This design was run with modified .lib files in place of the original ASAP7 PDK's. Gate delays, capacitances and power were changed (see the excerpt below), so these are not the results of the original ASAP7. The PDK's .lef, .gds and wire RC files are unchanged.

--- config.mk ---
export PLATFORM = asap7
export DESIGN_NAME = secuenciador_pixeles
export DESIGN_NICKNAME = d
export VERILOG_FILES = /design/src/rtl/secuenciador_pixeles_pkg.sv /design/src/rtl/secuenciador_pixeles_fifo.sv /design/src/rtl/secuenciador_pixeles.sv
export SDC_FILE = /design/constraint.sdc
export NUM_CORES = 1
export LEC_CHECK = 0
export BC_NLDM_LIB_FILES = /design/modified/asap7sc7p5t_AO_RVT_FF_nldm_211120.lib /design/modified/asap7sc7p5t_INVBUF_RVT_FF_nldm_220122.lib /design/modified/asap7sc7p5t_OA_RVT_FF_nldm_211120.lib /design/modified/asap7sc7p5t_SIMPLE_RVT_FF_nldm_211120.lib /design/modified/asap7sc7p5t_SEQ_RVT_FF_nldm_220123.lib
export BUFFER_PORTS_ARGS = -buffer_cell BUFx2_ASAP7_75t_R
export CORE_ASPECT_RATIO = 0.7
export CORE_UTILIZATION = 58
export CORNER = BC
export DETAILED_ROUTE_END_ITERATION = 12
export HOLD_SLACK_MARGIN = 6.0
export PLACE_DENSITY = 0.82
export RECOVER_POWER = 50
export SYNTH_ARGS = -nofsm -noshare
export SYNTH_HDL_FRONTEND = slang
export SYNTH_SLANG_ARGS = --single-unit
--- constraint.sdc ---
# times in ps, capacitances in fF
create_clock -name clk -period 275 [get_ports clk]
set_clock_uncertainty 20 [all_clocks]
set_input_delay 41.25 -clock clk [delete_from_list [all_inputs] [get_ports clk]]
set_output_delay 41.25 -clock clk [all_outputs]
set_load 5 [all_outputs]
--- src/rtl/secuenciador_pixeles_pkg.sv ---
// Shared video definitions: RGB565 field layout, sequencer FSM states, colour-bar table.
// The colour-bar table is only referenced when TEST_PATTERN_EN is defined.
package pkg_video;

  localparam int unsigned R_MSB = 15;
  localparam int unsigned R_LSB = 11;
  localparam int unsigned G_MSB = 10;
  localparam int unsigned G_LSB = 5;
  localparam int unsigned B_MSB = 4;
  localparam int unsigned B_LSB = 0;

  typedef enum logic [1:0] {
    IDLE,
    LEER,
    VACIAR,
    FIN
  } estado_t;

  // White, yellow, cyan, green, magenta, red, blue, black
  localparam logic [15:0] BARRAS [8] = '{
    16'hFFFF, 16'hFFE0, 16'h07FF, 16'h07E0,
    16'hF81F, 16'hF800, 16'h001F, 16'h0000
  };

  typedef struct packed {
    logic [15:0] dato;
    logic        sof;
    logic        eol;
    logic        eof;
  } entrada_t;

  // Replicate the top bits of each field into the vacated low bits.
  function automatic logic [23:0] expandir(input logic [15:0] d);
    return {d[R_MSB:R_LSB], d[R_MSB -: 3],
            d[G_MSB:G_LSB], d[G_MSB -: 2],
            d[B_MSB:B_LSB], d[B_MSB -: 3]};
  endfunction

endpackage

--- src/rtl/secuenciador_pixeles_fifo.sv ---
// Two-entry synchronous FIFO holding a pixel word plus its sof/eol/eof tags.
module fifo_pixeles
  import pkg_video::*;
(
  input  logic       clk,
  input  logic       rst_n,
  input  logic       push,
  input  logic       pop,
  input  entrada_t   din,
  output entrada_t   dout,
  output logic       full,
  output logic       empty,
  output logic [1:0] count
);

  entrada_t mem [2];
  logic     wr_ptr;
  logic     rd_ptr;

  always_ff @(posedge clk) begin
    if (!rst_n) begin
      mem    <= '{default: '0};
      wr_ptr <= 1'b0;
      rd_ptr <= 1'b0;
      count  <= '0;
    end else begin
      if (push) begin
        mem[wr_ptr] <= din;
        wr_ptr      <= ~wr_ptr;
      end
      if (pop) begin
        rd_ptr <= ~rd_ptr;
      end
      unique case ({push, pop})
        2'b10:   count <= count + 2'd1;
        2'b01:   count <= count - 2'd1;
        default: count <= count;
      endcase
    end
  end

  assign dout  = mem[rd_ptr];
  assign full  = (count == 2'd2);
  assign empty = (count == 2'd0);

endmodule

--- src/rtl/secuenciador_pixeles.sv ---
// Raster frame reader: RGB565 memory reads -> RGB888 valid/ready pixel stream with tags.
// Optional colour-bar generator enabled by defining TEST_PATTERN_EN (adds input patron).
module secuenciador_pixeles
  import pkg_video::*;
#(
  parameter int unsigned ANCHO = 320,
  parameter int unsigned ALTO  = 240,
  parameter int unsigned AW    = 17,
  parameter int unsigned BASE  = 0
) (
  input  logic          clk,
  input  logic          rst_n,
  input  logic          start,
`ifdef TEST_PATTERN_EN
  input  logic          patron,
`endif
  output logic          busy,
  output logic          done,
  output logic          mem_rd,
  output logic [AW-1:0] mem_addr,
  input  logic [15:0]   mem_data,
  output logic          pix_valid,
  input  logic          pix_ready,
  output logic [7:0]    R,
  output logic [7:0]    G,
  output logic [7:0]    B,
  output logic          sof,
  output logic          eol,
  output logic          eof
);

  localparam int unsigned NPIX = ANCHO * ALTO;
  localparam int unsigned CW   = $clog2(ANCHO);
  localparam int unsigned FW   = (ALTO > 1) ? $clog2(ALTO) : 1;

  estado_t       estado, estado_sig;
  logic [AW-1:0] idx;
  logic          inflight;
  logic [CW-1:0] col;
  logic [FW-1:0] fila;
  logic          arranque, emitir, pop;
  logic [1:0]    ocup;
  logic [2:0]    ocup_tras_pop;
  logic          lleno, vacio;
  entrada_t      cab, nueva;
  logic [23:0]   rgb;

  assign arranque = (estado == IDLE) && start;
  assign pop      = pix_valid && pix_ready;
  // Counting this cycle's pop keeps 1 pixel/clk; buffer space is still guaranteed at capture.
  assign ocup_tras_pop = 3'(ocup) + 3'(inflight) - 3'(pop);

  always_comb begin
    estado_sig = estado;
    emitir     = 1'b0;
    unique case (estado)
      IDLE:   if (start) estado_sig = LEER;
      LEER: begin
        emitir = (ocup_tras_pop < 3'd2);
        if (emitir && (idx == AW'(NPIX - 1))) estado_sig = VACIAR;
      end
      VACIAR: if (pop && cab.eof) estado_sig = FIN;
      FIN:    estado_sig = IDLE;
      default: estado_sig = IDLE;
    endcase
  end

  assign busy     = (estado != IDLE);
  assign done     = (estado == FIN);
  assign mem_addr = AW'(BASE) + idx;

`ifdef TEST_PATTERN_EN
  logic       patron_q;
  logic [2:0] barra;
  assign barra  = 3'(col / CW'(ANCHO / 8));
  assign mem_rd = emitir && !patron_q;
  assign nueva.dato = patron_q ? BARRAS[barra] : mem_data;

  always_ff @(posedge clk) begin
    if (!rst_n)        patron_q <= 1'b0;
    else if (arranque) patron_q <= patron;
  end
`else
  assign mem_rd     = emitir;
  assign nueva.dato = mem_data;
`endif

  assign nueva.sof = (col == '0) && (fila == '0);
  assign nueva.eol = (col == CW'(ANCHO - 1));
  assign nueva.eof = nueva.eol && (fila == FW'(ALTO - 1));

  always_ff @(posedge clk) begin
    if (!rst_n) begin
      estado   <= IDLE;
      idx      <= '0;
      inflight <= 1'b0;
      col      <= '0;
      fila     <= '0;
    end else begin
      estado   <= estado_sig;
      inflight <= emitir;
      if (arranque) begin
        idx  <= '0;
        col  <= '0;
        fila <= '0;
      end else begin
        if (emitir) idx <= idx + AW'(1);
        if (inflight) begin
          if (nueva.eol) begin
            col  <= '0;
            fila <= nueva.eof ? '0 : fila + FW'(1);
          end else begin
            col <= col + CW'(1);
          end
        end
      end
    end
  end

  fifo_pixeles u_fifo (
    .clk   (clk),
    .rst_n (rst_n),
    .push  (inflight),
    .pop   (pop),
    .din   (nueva),
    .dout  (cab),
    .full  (lleno),
    .empty (vacio),
    .count (ocup)
  );

  assert property (@(posedge clk) disable iff (!rst_n) !(lleno && inflight && !pop));

  assign pix_valid = !vacio;
  assign rgb       = expandir(cab.dato);
  assign R   = pix_valid ? rgb[23:16] : '0;
  assign G   = pix_valid ? rgb[15:8]  : '0;
  assign B   = pix_valid ? rgb[7:0]   : '0;
  assign sof = pix_valid && cab.sof;
  assign eol = pix_valid && cab.eol;
  assign eof = pix_valid && cab.eof;

endmodule

--- asap7_excerpts/config.mk ---
# Excerpt of asap7/config.mk
# The design's config.mk overrides what is set with ?=.
export DONT_USE_CELLS          = *x1p*_ASAP7* *xp*_ASAP7*
export DONT_USE_CELLS          += SDF* ICG*
export IO_PLACER_H             ?= M4
export IO_PLACER_V             ?= M5
export PLACE_DENSITY ?= 0.60
export MIN_ROUTING_LAYER       ?= M2
export MIN_CLK_ROUTING_LAYER   ?= M4
export MAX_ROUTING_LAYER       ?= M7
--- asap7_excerpts/tech.lef ---
# Excerpt of asap7/lef/asap7_tech_1x_201209.lef
LAYER M2
  TYPE ROUTING ;
  DIRECTION HORIZONTAL ;
  WIDTH 0.018 ;
  PITCH 0.045 0.036 ;
END M2
LAYER M3
  TYPE ROUTING ;
  DIRECTION VERTICAL ;
  PITCH 0.036 ;
  WIDTH 0.018 ;
END M3
LAYER M4
  TYPE ROUTING ;
  DIRECTION HORIZONTAL ;
  PITCH 0.048 ;
  WIDTH 0.024 ;
END M4
LAYER M5
  TYPE ROUTING ;
  DIRECTION VERTICAL ;
  PITCH 0.048 ;
  WIDTH 0.024 ;
END M5
LAYER M6
  TYPE ROUTING ;
  DIRECTION HORIZONTAL ;
  PITCH 0.064 ;
  WIDTH 0.032 ;
END M6
LAYER M7
  TYPE ROUTING ;
  DIRECTION VERTICAL ;
  PITCH 0.064 ;
  WIDTH 0.032 ;
  TYPE ROUTING ;
  DIRECTION VERTICAL ;
END M7
# Excerpt of asap7/lef/asap7sc7p5t_28_R_1x_220121a.lef
SITE asap7sc7p5t
  CLASS CORE ;
  SIZE 0.054 BY 0.270 ;
END asap7sc7p5t
--- asap7_excerpts/setRC.tcl ---
# Excerpt of asap7/setRC.tcl
# Resistance in kohm and capacitance in fF, per um of wire. Final timing uses extracted values instead.
set_layer_rc -layer M2 -resistance 4.62311E-02 -capacitance 1.84542E-01
set_layer_rc -layer M3 -resistance 3.63251E-02 -capacitance 1.53955E-01
set_layer_rc -layer M4 -resistance 2.03083E-02 -capacitance 1.89434E-01
set_layer_rc -layer M5 -resistance 1.93005E-02 -capacitance 1.71593E-01
set_layer_rc -layer M6 -resistance 1.18619E-02 -capacitance 1.76146E-01
set_layer_rc -layer M7 -resistance 1.25311E-02 -capacitance 1.47030E-01
set_wire_rc -signal -resistance 3.23151E-02 -capacitance 1.73323E-01
set_wire_rc -clock -resistance 5.13971E-02 -capacitance 1.44549E-01
--- asap7_excerpts/modified/cells.lib ---
/* Modified .lib (not the original ASAP7 values) */
/* Excerpt of the modified library that the flow read. Cells: for some kinds of gate, the type with
   the most instances after synthesis (run 1). Some cells of the worst setup path after layout (run
   1) are included. Some of that path's arcs have their delay table, with only the index points near
   the path's slews and loads. Of an arc's conditions, only those that set its delay on the path are
   kept. Further tables are examples, with their first few index points only. All files have the
   units and conditions of the first. Other cells, attributes and tables are omitted. */
/* /design/modified/asap7sc7p5t_AO_RVT_FF_nldm_211120.lib (modified) */
library (asap7sc7p5t_AO_RVT_FF_nldm_211120) {
  delay_model : table_lookup;
  capacitive_load_unit (1,ff);
  leakage_power_unit : "1pW";
  time_unit : "1ps";
  voltage_unit : "1V";
  nom_voltage : 0.77;
  lu_table_template (delay_template_7x7_x1) {
    variable_1 : input_net_transition;
    variable_2 : total_output_net_capacitance;
  }
  cell (AO31x2_ASAP7_75t_R) {
    area : 0.23328;
    leakage_power () {
      value : 80.7878;
    }
    pin (Y) {
      direction : output;
      function : "(A1 * A2 * A3) + (B)";
      timing () {
        related_pin : "A1";
        timing_sense : positive_unate;
        timing_type : combinational;
        cell_rise (delay_template_7x7_x1) {
          index_1 ("5, 10");
          index_2 ("1.44, 2.88");
          values ( \
            "12.7525, 14.8714", \
            "13.912, 16.0312" \
          );
        }
      }
    }
    pin (A1) {
      direction : input;
      capacitance : 1.74362;
    }
    pin (A2) {
      direction : input;
      capacitance : 1.63231;
    }
    pin (A3) {
      direction : input;
      capacitance : 1.61812;
    }
    pin (B) {
      direction : input;
      capacitance : 1.40432;
    }
  }
}
/* /design/modified/asap7sc7p5t_INVBUF_RVT_FF_nldm_220122.lib (modified) */
library (asap7sc7p5t_INVBUF_RVT_FF_nldm_211120) {
  lu_table_template (delay_template_7x7_x1) {
    variable_1 : input_net_transition;
    variable_2 : total_output_net_capacitance;
  }
  cell (BUFx2_ASAP7_75t_R) {
    area : 0.0729;
    leakage_power () {
      value : 42.6195;
    }
    pin (Y) {
      direction : output;
      function : "A";
      timing () {
        related_pin : "A";
        timing_sense : positive_unate;
        timing_type : combinational;
        cell_fall (delay_template_7x7_x1) {
          index_1 ("5, 10, 20");
          index_2 ("2.88, 5.76");
          values ( \
            "12.9526, 16.1194", \
            "14.3134, 17.456", \
            "16.9149, 20.0597" \
          );
        }
      }
    }
    pin (A) {
      direction : input;
      capacitance : 0.623205;
    }
  }
  cell (INVx1_ASAP7_75t_R) {
    area : 0.04374;
    leakage_power () {
      value : 26.4191;
    }
    pin (Y) {
      direction : output;
      function : "!A";
      timing () {
        related_pin : "A";
        timing_sense : negative_unate;
        timing_type : combinational;
        cell_rise (delay_template_7x7_x1) {
          index_1 ("5, 10, 20");
          index_2 ("0.72, 1.44, 2.88");
          values ( \
            "4.99362, 6.89237, 10.6104", \
            "6.41468, 8.50924, 12.2106", \
            "8.42575, 11.208, 15.5921" \
          );
        }
      }
    }
    pin (A) {
      direction : input;
      capacitance : 0.820459;
    }
  }
}
/* /design/modified/asap7sc7p5t_OA_RVT_FF_nldm_211120.lib (modified) */
library (asap7sc7p5t_OA_RVT_FF_nldm_211120) {
  lu_table_template (delay_template_7x7_x1) {
    variable_1 : input_net_transition;
    variable_2 : total_output_net_capacitance;
  }
  power_lut_template (power_template_7x7_x1) {
    variable_1 : input_transition_time;
    variable_2 : total_output_net_capacitance;
  }
  cell (OA211x2_ASAP7_75t_R) {
    area : 0.11664;
    leakage_power () {
      value : 64.8233;
    }
    pin (Y) {
      direction : output;
      function : "(A1 * B * C) + (A2 * B * C)";
      timing () {
        related_pin : "C";
        timing_sense : positive_unate;
        timing_type : combinational;
        when : "(A1 * A2 * B)";
        cell_fall (delay_template_7x7_x1) {
          index_1 ("10, 20, 40");
          index_2 ("1.44, 2.88");
          values ( \
            "31.251, 34.4312", \
            "34.8269, 38.0126", \
            "42.5601, 45.748" \
          );
        }
      }
      internal_power () {
        related_pin : "C";
        when : "(!A1 * A2 * B)";
        rise_power (power_template_7x7_x1) {
          index_1 ("5, 10, 20");
          index_2 ("1.44, 2.88, 5.76");
          values ( \
            "0.178985, 0.183664, 0.190865", \
            "0.177325, 0.181845, 0.189109", \
            "0.175265, 0.179084, 0.181311" \
          );
        }
      }
    }
    pin (A1) {
      direction : input;
      capacitance : 0.524931;
    }
    pin (A2) {
      direction : input;
      capacitance : 0.553306;
    }
    pin (B) {
      direction : input;
      capacitance : 0.423906;
    }
    pin (C) {
      direction : input;
      capacitance : 0.433843;
    }
  }
}
/* /design/modified/asap7sc7p5t_SIMPLE_RVT_FF_nldm_211120.lib (modified) */
library (asap7sc7p5t_SIMPLE_RVT_FF_nldm_250407) {
  lu_table_template (delay_template_7x7) {
    variable_1 : input_net_transition;
    variable_2 : total_output_net_capacitance;
  }
  power_lut_template (power_template_7x7) {
    variable_1 : input_transition_time;
    variable_2 : total_output_net_capacitance;
  }
  cell (AND3x1_ASAP7_75t_R) {
    area : 0.08748;
    cell_leakage_power : 44.4928;
    leakage_power () {
      value : 44.4928;
    }
    pin (Y) {
      direction : output;
      function : "(A * B * C)";
      timing () {
        related_pin : "A";
        timing_sense : positive_unate;
        timing_type : combinational;
        cell_rise (delay_template_7x7) {
          index_1 ("5, 10");
          index_2 ("0.72, 1.44");
          values ( \
            "14.912, 17.3356", \
            "16.1008, 18.5109" \
          );
        }
      }
    }
    pin (A) {
      direction : input;
      capacitance : 0.607589;
    }
    pin (B) {
      direction : input;
      capacitance : 0.569576;
    }
    pin (C) {
      direction : input;
      capacitance : 0.600238;
    }
  }
  cell (NAND2x1_ASAP7_75t_R) {
    area : 0.08748;
    cell_leakage_power : 62.0694;
    leakage_power () {
      value : 62.0694;
    }
    pin (Y) {
      direction : output;
      function : "(!A) + (!B)";
      timing () {
        related_pin : "B";
        timing_sense : negative_unate;
        timing_type : combinational;
        cell_fall (delay_template_7x7) {
          index_1 ("20, 40");
          index_2 ("0.72, 1.44, 2.88");
          values ( \
            "9.18229, 12.1496, 16.865", \
            "10.9969, 14.979, 21.2164" \
          );
        }
      }
      internal_power () {
        related_pin : "B";
        rise_power (power_template_7x7) {
          index_1 ("5, 10");
          index_2 ("0.72, 1.44, 2.88");
          values ( \
            "0.264172, 0.288825, 0.311383", \
            "0.24094, 0.26233, 0.287209" \
          );
        }
      }
    }
    pin (A) {
      direction : input;
      capacitance : 1.07898;
    }
    pin (B) {
      direction : input;
      capacitance : 1.08055;
    }
  }
  cell (NOR2x1_ASAP7_75t_R) {
    area : 0.08748;
    cell_leakage_power : 25.2301;
    leakage_power () {
      value : 25.2301;
    }
    pin (Y) {
      direction : output;
      function : "(!A * !B)";
      timing () {
        related_pin : "A";
        timing_sense : negative_unate;
        timing_type : combinational;
        cell_rise (delay_template_7x7) {
          index_1 ("5, 10");
          index_2 ("0.72, 1.44");
          values ( \
            "6.6585, 8.51233", \
            "7.85451, 9.76751" \
          );
        }
      }
    }
    pin (A) {
      direction : input;
      capacitance : 1.26375;
    }
    pin (B) {
      direction : input;
      capacitance : 1.28086;
    }
  }
  cell (OR3x1_ASAP7_75t_R) {
    area : 0.08748;
    cell_leakage_power : 47.3244;
    leakage_power () {
      value : 47.3244;
    }
    pin (Y) {
      direction : output;
      function : "(A) + (B) + (C)";
      timing () {
        related_pin : "A";
        timing_sense : positive_unate;
        timing_type : combinational;
        cell_rise (delay_template_7x7) {
          index_1 ("5, 10, 20");
          index_2 ("0.72, 1.44");
          values ( \
            "11.6831, 14.1173", \
            "13.3289, 15.7662", \
            "15.5769, 18.0494" \
          );
        }
      }
    }
    pin (A) {
      direction : input;
      capacitance : 0.817119;
    }
    pin (B) {
      direction : input;
      capacitance : 0.766484;
    }
    pin (C) {
      direction : input;
      capacitance : 0.807835;
    }
  }
  cell (XOR2x2_ASAP7_75t_R) {
    area : 0.16038;
    cell_leakage_power : 100.941;
    leakage_power () {
      value : 100.941;
    }
    pin (Y) {
      direction : output;
      function : "(A * !B) + (!A * B)";
      timing () {
        related_pin : "A";
        timing_sense : non_unate;
        timing_type : combinational;
        cell_rise (delay_template_7x7) {
          index_1 ("5, 10, 20");
          index_2 ("1.44, 2.88");
          values ( \
            "29.1039, 32.3611", \
            "30.9526, 34.2151", \
            "34.1678, 37.433" \
          );
        }
      }
    }
    pin (A) {
      direction : input;
      capacitance : 1.42403;
    }
    pin (B) {
      direction : input;
      capacitance : 1.54689;
    }
  }
}
/* /design/modified/asap7sc7p5t_SEQ_RVT_FF_nldm_220123.lib (modified) */
library (asap7sc7p5t_SEQ_RVT_FF_nldm_220123) {
  lu_table_template (delay_template_7x7) {
    variable_1 : input_net_transition;
    variable_2 : total_output_net_capacitance;
  }
  power_lut_template (passive_power_template_7x1) {
    variable_1 : input_transition_time;
  }
  cell (DFFHQNx1_ASAP7_75t_R) {
    area : 0.2916;
    leakage_power () {
      value : 97.9537;
    }
    pin (QN) {
      direction : output;
      function : "IQN";
      timing () {
        related_pin : "CLK";
        timing_sense : non_unate;
        timing_type : rising_edge;
        cell_rise (delay_template_7x7) {
          index_1 ("5, 10, 20, 40");
          index_2 ("2.88, 5.76, 11.52, 23.04");
          values ( \
            "39.5556, 48.034, 62.8753, 91.1531", \
            "40.9871, 49.4846, 64.3381, 92.6052", \
            "43.4038, 51.8836, 66.7236, 94.9995", \
            "46.8541, 55.3329, 70.1727, 98.4526" \
          );
        }
      }
    }
    pin (CLK) {
      direction : input;
      capacitance : 0.595091;
      internal_power () {
        when : "(!D * !QN)";
        fall_power (passive_power_template_7x1) {
          index_1 ("5, 10");
          values ( \
            "0.693441, 0.687844" \
          );
        }
      }
    }
    pin (D) {
      direction : input;
      capacitance : 0.708339;
    }
    ff (IQN,IQNN) {
      clocked_on : "CLK";
      next_state : "!D";
    }
  }
}
(results with the modified .lib)
## The excerpt's cells in the synthesized netlist (run 1)

Cells by type:

| cell type | number | area of all instances (um^2) |
|---|---|---|
| DFFHQNx1 | 79 | 23.036 |
| NAND2x1 | 70 | 6.124 |
| OA211x2 | 63 | 7.348 |
| INVx1 | 44 | 1.925 |
| BUFx2 | 43 | 3.135 |
| AND3x1 | 20 | 1.750 |
| OR3x1 | 17 | 1.487 |
| NOR2x1 | 8 | 0.700 |
| AO31x2 | 5 | 1.166 |
| XOR2x2 | 4 | 0.642 |
| types not in the excerpt (22) | 107 | 12.699 |
| all cells | 460 | 60.011 |

## Cell delays on the worst setup path of the routed design (run 1)

With extracted wires. A load is pins plus wire; the timer also models wire resistance, so a delay can differ from the table's value at that load.

| launch | value |
|---|---|
| path kind | reg-to-output |
| clock arrival at the launching flip-flop | 38.7 ps |

Arcs:

| cell type | timing arc | edges | input wire delay (ps) | slew at the input (ps) | fanout | output load (fF) | cell delay (ps) | output arrival (ps) |
|---|---|---|---|---|---|---|---|---|
| DFFHQNx1 | CLK -> QN | rise -> rise | 0.0 | 15.5 | 11 | 10.51 | 62.4 | 101.2 |
| BUFx6f | A -> Y | rise -> rise | 0.3 | 66.9 | 30 | 28.62 | 25.7 | 127.2 |
| NAND2x1 | B -> Y | rise -> fall | 5.0 | 33.5 | 1 | 0.69 | 10.3 | 142.5 |
| OA211x2 | C -> Y | fall -> fall | 0.1 | 13.5 | 2 | 2.34 | 34.3 | 176.8 |
| BUFx2 | A -> Y | fall -> fall | 0.4 | 15.0 | 1 | 5.12 | 17.8 | 195.1 |

| at the end point | value |
|---|---|
| data arrival time | 195.5 ps |
| required time | 213.7 ps |
| slack | 18.2 ps |

(results with the modified .lib)
==> results.toml, run 1 <==
[timing]
finalHoldViolations = 0
rsz0062_at_grt = "false"
relSlewSlack_pct = 68.82
fin_crit_ps = 256.8
setup_tns_ps = 0
fmax_mhz = 3895
finalMaxSlewViolations = 0
setup_violations = 0
tightest_slew_ps = 99.79
fin_crit_sh_pct = 93.37

[power]
p_per_area_mw_per_mm2 = 11980
ir_worst_vdd_mv = 3.153
p_leak_nw = 26.86

[floorplan]
die-area_um2 = 148.8
core_um2 = 101.2
ios = 68
die_y_um = 10.51
dieWidth_um = 14.16
row_count = 31
start_util_pct = 59.27

[grt]
track_usage_pct = 9.089
grt_max_degree = 46
grt_pass1_vias = 3917
grt-ovfl-total = 0
grt_pass1_wl_um = 1793

[clocking]
cts_setup_buffers = 0
clk_latency_ps = 40
clk_path_buf_depth = 2
cts_buffers = 9
cts.sinks = 79
cts_tree = "built"
cts.reportedPaths.clkPinSlew_ps = 17
htree_levels = 3
cts-root-buf = "BUFx4"

[yosys]
synth_area_leaders = "DFFHQNx1 (38%), OA211x2 (12%), NAND2x1 (10%)"
ys_types = 32
seq_area_frac_synth_pct = 38.39
synthArstFlopShare_pct = 0
syn_inst = 460
netlist.area_leader.share_pct = 38.39
synth-main-ff-cell = "DFFHQNx1"
yosys_warnings = 1
yosysTopAreaCell = "DFFHQNx1"
synth_area_um2 = 60.01
ys_ff_latch = 79
synth_fp_nets = 480
postSynthAreaPerCell_um2 = 0.1305

[drt]
dr_total_vias = 4442
postRouteAntennaNets = 0
m2Wirelength_um = 433
drc = 0
dr_wl_m3_um = 516
drt_first_pass_iters = 4
wl_per_cell_um = 1.854
maxUsedRoutingLayer = "M5"
drt_iter0_markers = 148
viasPerCell = 7.542
route.m4.wl_um = 97
routed_wl_um = 1092

[worst_setup_path]
cp_top_family = "flip-flops"
crit_required_ps = 214
path_buf_inv = 2
critPathKind = "flip-flop to output pin"
slowest_stage = "DFFHQNx1"
cp.arrival_ps = 196
path_cells = "BUFx6f, NAND2x1, OA211x2, BUFx2"
slowest_delay_ps = 62
cp-start-kind = "flip-flop"
endpoint_kind = "output pin"
cp_max_fo = 30

[layout]
fin_nets = 542
antenna_cells = 0
finalCoreUtilization_pct = 66.26
n_fill_cell = 502
drive_above_1_share_pct = 43.64
instances_no_fill = 589
multi_input_comb_area_um2 = 31.81
final-seq-area_um2 = 23.04
area_delta_synth_final_pct = 11.78

[min_path]
hp-class = "input port to flip-flop"

[flow_run]
cap_violations = 0

[place]
gp_congestion = 0.5380
port-buffer-count = 67
placed_cells = 557
dp_hpwl_um = 767.4

[status]
status = "finished, final reports clean"
## layer usage
metal,track usage [%],vias to the layer above
M1,-,1743
M2,21.85,2368
M3,16.59,274
M4,3.096,57
M5,3.123,0
M6,0,0
M7,0,-
## state kept, by name, summed over array words and instances, names as in the netlist
name	cells
inflight	1
col	9
estado	2
fila	8
u_fifo.mem	38
u_fifo.count	2
u_fifo.rd_ptr	1
u_fifo.wr_ptr	1
idx	17
## logic make-up (layout without fill, tap and decap cells)
family                    Yosys count  in the layout  share of synthesized area (%)
AOI/OAI and AO/OA                 105            105                          22.55
xor gates and xnor gates            6              6                          1.603
buffers and inverters              88            155                          8.576
DFF                                79             79                          38.39
and+or+nand+nor                   182            182                          28.89
## placed cells by master, fill, tap and decap left out, drive strengths merged
cell,instances
BUF,107
DFFHQN,79
NAND2,70
OA211,63
INV,48
AND3,20
OR3,18
OR4,18
OA21,12
OR2,12
AND2,8
OR5,8
NOR2,8
OA31,8
AND5,7
AND4,7
OAI21,6
AO21,5
NOR3,5
AO31,5
XOR2,4
AOI21,3
XNOR2,2
AOI211,2
NAND3,1
AOI221,1
## worst paths after layout
check / startpoint / endpoint / slack (ps) / cells past startpoint
hold / removal: pix_ready / estado[0] / 8 / 3
setup reg to reg: col[1] / fila[0] / 32 / 4
hold reg to reg: estado[1] / estado[1] / 29 / 1
setup / recovery: u_fifo.rd_ptr / eof / 18 / 4
## worst min-delay path: stages
cell	delay (ps)
BUFx2	14
AO21x1	14
AND3x1	10
## stage by stage
stage               worst slack, ps  power [W]  instance area [um^2]  hold WS [ps]
floorplan                     40.30  0.0005253                 60.01         23.91
global placement              33.10  0.0005412                 64.65         27.31
detailed placement            32.70  0.0005418                 64.65         28.31
CTS                           17.88  0.0008059                 67.24         7.622
global route                  10.69  0.0008208                 67.08         8.574
finish                        18.24  0.0008038                 67.08         8.064
## report_power, final
group / internal (W) / switching, W
combinational: 0.0000417 / 0.0000512
sequential: 0.000427 / 0.0000129
clock: 0.000107 / 0.000164
## cells in the mapped netlist, types with 2 or more instances
cell and instances:
AOI21x1 3, AND2x2 8, AO21x1 5, OA21x2 12
INVx1 44, AND5x1 7, XOR2x2 4, AND4x1 6
AOI211x1 2, OR4x2 3, AND3x1 20, OR5x1 7
OR2x2 10, OR3x1 17, NOR2x1 8, OR2x4 2
AO31x2 5, OA31x2 8, OAI21x1 6, NOR3x1 5
OR4x1 15, OA211x2 63, DFFHQNx1 79, XNOR2x2 2
BUFx2 43, NAND2x1 70
## cell type report
cell class                 count  area share (%)
clock inverter                 4          0.3695
inverter                      44           2.869
sequential                    79           34.34
timing repair buffer          95           10.54
multi-input combinational    293           47.42
tap                           62           2.695
clock buffer                  12           1.760
## timing repair
action                                 4_1_cts  5_1_grt
hold buffers                                16        0
gates resized for setup                      0        0
endpoints found under the hold margin       32        0
Power figures use the tool's default switching activity.
==> run 2, diff against run 1 <==
==> constraint.sdc (replaced) <==
# times in ps, capacitances in fF
create_clock -name clk -period 275 [get_ports clk]
set_clock_uncertainty 20 [all_clocks]
set_input_delay 41.25 -clock clk [delete_from_list [all_inputs] [get_ports clk]]
set_output_delay 41.25 -clock clk [all_outputs]
set_load 1 [all_outputs]
(results with the modified .lib)
==> run 2 against run 1 <==
- combinational power is 6.3% lower
- die area stayed put
- critical endpoint is now R[6]
- register-to-register slack worse by 3 ps
- cell area is 0.28% higher
- global-route usage hardly changed
- via count is 0.41% higher
- critical path type unchanged
- worst hold slack better by 0.69 ps
- count of clock-buffer cells in the layout is 2 lower
- wire length is 0.92% higher
- non-clock buffer count is 1 higher
- final cell count is 0.17% higher
- flip-flop and latch count stayed put
==> results.toml, run 2 (synthesis gave the netlist of run 1 again) <==
[timing]
fmax_mhz = 4032
tightest_slew_ps = 101.1
finalMaxSlewViolations = 0
setup_violations = 0
relSlewSlack_pct = 68.42
setup_tns_ps = 0
fin_crit_ps = 248.0
finalHoldViolations = 0
fin_crit_sh_pct = 90.19
rsz0062_at_grt = "false"

[drt]
dr_total_vias = 4460
wl_per_cell_um = 1.868
maxUsedRoutingLayer = "M5"
routed_wl_um = 1102
m2Wirelength_um = 424
drt_first_pass_iters = 4
drc = 0
viasPerCell = 7.559
dr_wl_m3_um = 520
route.m4.wl_um = 109
drt_iter0_markers = 129
postRouteAntennaNets = 0

[layout]
fin_nets = 543
instances_no_fill = 590
top_regs = "u_fifo.mem: 38 flops, idx: 17 flops, col: 9 flops"
area_delta_synth_final_pct = 12.10
mostFrequentLayoutCells = "BUFx2 (91), DFFHQNx1 (79), NAND2x1 (70)"
antenna_cells = 0
top_register = "u_fifo.mem"
drive_above_1_share_pct = 43.75
largest_reg_flops = 38
final_common_cell = "BUFx2"

[worst_setup_path]
cp-startpoint = "u_fifo.rd_ptr"
cp-start-kind = "flip-flop"
r2r_setup_slack_ps = 29
r2r_cells = 4
cp_max_fo = 16
critPathKind = "flip-flop to output pin"
crit_required_ps = 214
cp.arrival_ps = 187
endpoint_kind = "output pin"
r2r_end = "fila[0]"
rr_startpoint = "col[1]"

[power]
p_per_area_mw_per_mm2 = 11810
ir_worst_vdd_mv = 3.300
power.total_w = 0.0007943
p_leak_nw = 27.10

[floorplan]
row_count = 31
core_um2 = 101.2
die-area_um2 = 148.8
die_y_um = 10.51
dieWidth_um = 14.16
ios = 68
start_util_pct = 59.27

[min_path]
min_path_cells = 3
worstHoldStart = "pix_ready"
hp-class = "input port to flip-flop"
hold_end = "estado[0]"

[clocking]
cts_buffers = 9
cts_tree = "built"
cts.sinks = 79
ctsResizeCount = 0
clk_path_buf_depth = 2
clk_latency_ps = 40
htree_levels = 3
cts-root-buf = "BUFx4"
cts.reportedPaths.clkPinSlew_ps = 17

[grt]
track_usage_pct = 9.078
grt_pass1_vias = 4014
grt_max_degree = 46
grt_pass1_wl_um = 1782
grt-ovfl-total = 0

[flow_run]
cap_violations = 0

[place]
port-buffer-count = 67
dp_hpwl_um = 773.9
placed_cells = 558
gp_congestion = 0.5413

[status]
status = "finished, final reports clean"
==> run 2: worst max-delay path, cell delays in order, from the launching register on <==
cell and delay, ps:
DFFHQNx1 67, BUFx6f 24, NAND2x1 8, OA211x2 31, BUFx2 13
==> run 2: where the power goes <==
group	internal (W)	leakage [nW]	switching [W]
Combinational	0.0000422	18.1	0.0000449
Sequential	0.000426	8.43	0.0000130
Clock	0.0000969	0.595	0.000171
==> run 2: worst max-delay path by stage <==
stage / end / slack [ps] / cells past startpoint
global route: R[1] / 21 / 4
floorplan: fila[0] / 40 / 4
detailed placement: fila[0] / 31 / 4
CTS: eof / 27 / 4
finish: R[6] / 27 / 4
global placement: fila[0] / 33 / 4
==> run 2: layout make-up <==
type                       instances  area [um^2]
fill                             534        33.97
multi-input combinational        293        31.81
clock inverter                     6       0.4374
tap                               62        1.808
inverter                          44        1.925
timing repair buffer              96        7.261
clock buffer                      10       0.9914
sequential                        79        23.04
==> run 2: metrics by stage <==
stage	instance area [um^2]	worst slack (ps)	utilization (%)	hold WS, ps
after floorplan	60.01	40.30	-	23.91
after global placement	64.91	33.17	64.11	27.19
after detailed placement	64.91	31.28	64.11	27.46
after CTS	67.51	27.05	66.68	6.986
after global routing	67.27	21.33	66.45	6.577
final	67.27	26.97	66.45	8.755
==> run 2: timing repair <==
action | in CTS | in global routing
hold endpoints to repair | 32 | 0
hold buffers | 16 | 0
setup buffers | 0 | 0
==> run 2: routing by layer <==
layer  vias to the layer above  track usage, %
M1                        1745               -
M2                        2367           20.82
M3                         285           17.22
M4                          63           3.096
M5                           0           3.379
M6                           0               0
M7                           -               0
==> run 3, diff against run 2 <==
--- a/config.mk
+++ b/config.mk
@@ -13,7 +13,7 @@
 export DETAILED_ROUTE_END_ITERATION = 12
 export HOLD_SLACK_MARGIN = 6.0
 export PLACE_DENSITY = 0.82
-export RECOVER_POWER = 50
+export RECOVER_POWER = 25
 export SYNTH_ARGS = -nofsm -noshare
 export SYNTH_HDL_FRONTEND = slang
 export SYNTH_SLANG_ARGS = --single-unit
(results with the modified .lib)
==> run 3 against run 2 <==
- fmax fell by 0.13%
- sequential share of layout area shrank 0.096 points
- count of clock-buffer cells in the layout stayed put
- sequential power is essentially flat
- worst hold slack lost 0.68 ps
- clock power hardly changed
- cell area rose by 0.28%
- highest routed layer unchanged
==> results.toml, run 3 (synthesis gave the netlist of run 1 again) <==
[status]
status = "finished, final reports clean"

[layout]
final_common_cell = "BUFx2"
top_register = "u_fifo.mem"
largest_reg_flops = 38
area_delta_synth_final_pct = 12.42
instances_no_fill = 590
fin_nets = 543
antenna_cells = 0
drive_above_1_share_pct = 43.94
mostFrequentLayoutCells = "BUFx2 (87), DFFHQNx1 (79), NAND2x1 (70)"
n_fill_cell = 527
final-seq-area_um2 = 23.04
top_regs = "u_fifo.mem: 38 flops, idx: 17 flops, col: 9 flops"
multi_input_comb_area_um2 = 31.83

[worst_setup_path]
cp-start-kind = "flip-flop"
critPathKind = "flip-flop to output pin"
endpoint_kind = "output pin"
cp_max_fo = 14
crit_required_ps = 214
cp.arrival_ps = 187

[floorplan]
start_util_pct = 59.27
die_y_um = 10.51
core_um2 = 101.2
ios = 68
dieWidth_um = 14.16
die-area_um2 = 148.8
row_count = 31

[clocking]
cts_buffers = 9
htree_levels = 3
cts.sinks = 79
cts.reportedPaths.clkPinSlew_ps = 18
cts_tree = "built"
clk_latency_ps = 40
cts-root-buf = "BUFx4"
clk_path_buf_depth = 2

[timing]
setup_violations = 0
tightest_slew_ps = 101.6
finalHoldViolations = 0
fin_crit_ps = 248.4
fin_crit_sh_pct = 90.31
fmax_mhz = 4027
setup_tns_ps = 0
relSlewSlack_pct = 68.27
rsz0062_at_grt = "false"
finalMaxSlewViolations = 0

[drt]
drt_first_pass_iters = 4
routed_wl_um = 1095
dr_total_vias = 4426
drt_iter0_markers = 141
viasPerCell = 7.502
drc = 0
wl_per_cell_um = 1.856
postRouteAntennaNets = 0

[grt]
track_usage_pct = 9.078
grt_pass1_wl_um = 1782
grt_pass1_vias = 4014
grt_max_degree = 46
grt-ovfl-total = 0

[power]
ir_worst_vdd_mv = 3.348
p_per_area_mw_per_mm2 = 11790
p_leak_nw = 27.33

[place]
port-buffer-count = 67
placed_cells = 558
dp_hpwl_um = 773.9
gp_congestion = 0.5413

[flow_run]
cap_violations = 0

[min_path]
hp-class = "input port to flip-flop"
run 3: layout make-up:
cell class | instances | area share, %
Clock buffer | 10 | 1.470
Inverter | 44 | 2.853
Tap cell | 62 | 2.680
Clock inverter | 6 | 0.6484
Sequential cell | 79 | 34.15
Timing Repair Buffer | 96 | 11.02
Multi-Input combinational cell | 293 | 47.18
run 3: what timing repair did:
| action | CTS | global route |
|---|---|---|
| endpoints found under the hold margin | 32 | 0 |
| setup buffers | 0 | 0 |
| resized for setup | 0 | 0 |
| hold buffers | 16 | 0 |
run 3: metal layers:
layer	GRT usage [%]	routed length, um	vias to the layer above
M2	20.82	426	2344
M7	0	0	-
M5	3.379	52	0
M4	3.096	107	61
M6	0	0	0
M1	-	-	1745
M3	17.22	509	276
run 3: report_power, final:
part           total [W]  switching [W]  internal (W)
Sequential      0.000439      0.0000130      0.000426
Clock           0.000268       0.000171     0.0000969
Combinational  0.0000881      0.0000450     0.0000431
run 3: worst paths after layout:
path	cells past startpoint	slack [ps]	start	to
setup / recovery	4	27	u_fifo.rd_ptr	R[5]
hold / removal	3	8	pix_ready	estado[0]
setup reg to reg	4	32	col[1]	fila[0]
hold reg to reg	2	28	fila[6]	fila[6]
run 3: worst max-delay path, cell delays in order (launching register included):
cell and delay (ps):
DFFHQNx1 67, BUFx6f 22, NAND2x1 9, OA211x2 31, BUFx2 13
run 3: stage by stage:
step / total power, W / instance area [um^2] / hold WS, ps / utilization, % / worst slack (ps)
3_3_place_gp: 0.0005359 / 64.91 / 27.19 / 64.11 / 33.17
4_1_cts: 0.0007997 / 67.51 / 6.986 / 66.68 / 27.05
3_5_place_dp: 0.0005367 / 64.91 / 27.46 / 64.11 / 31.28
5_1_grt: 0.0008171 / 67.46 / 6.577 / 66.63 / 21.33
2_1_floorplan: 0.0005187 / 60.01 / 23.91 / - / 40.30
6_report: 0.0007954 / 67.46 / 8.075 / 66.63 / 26.65
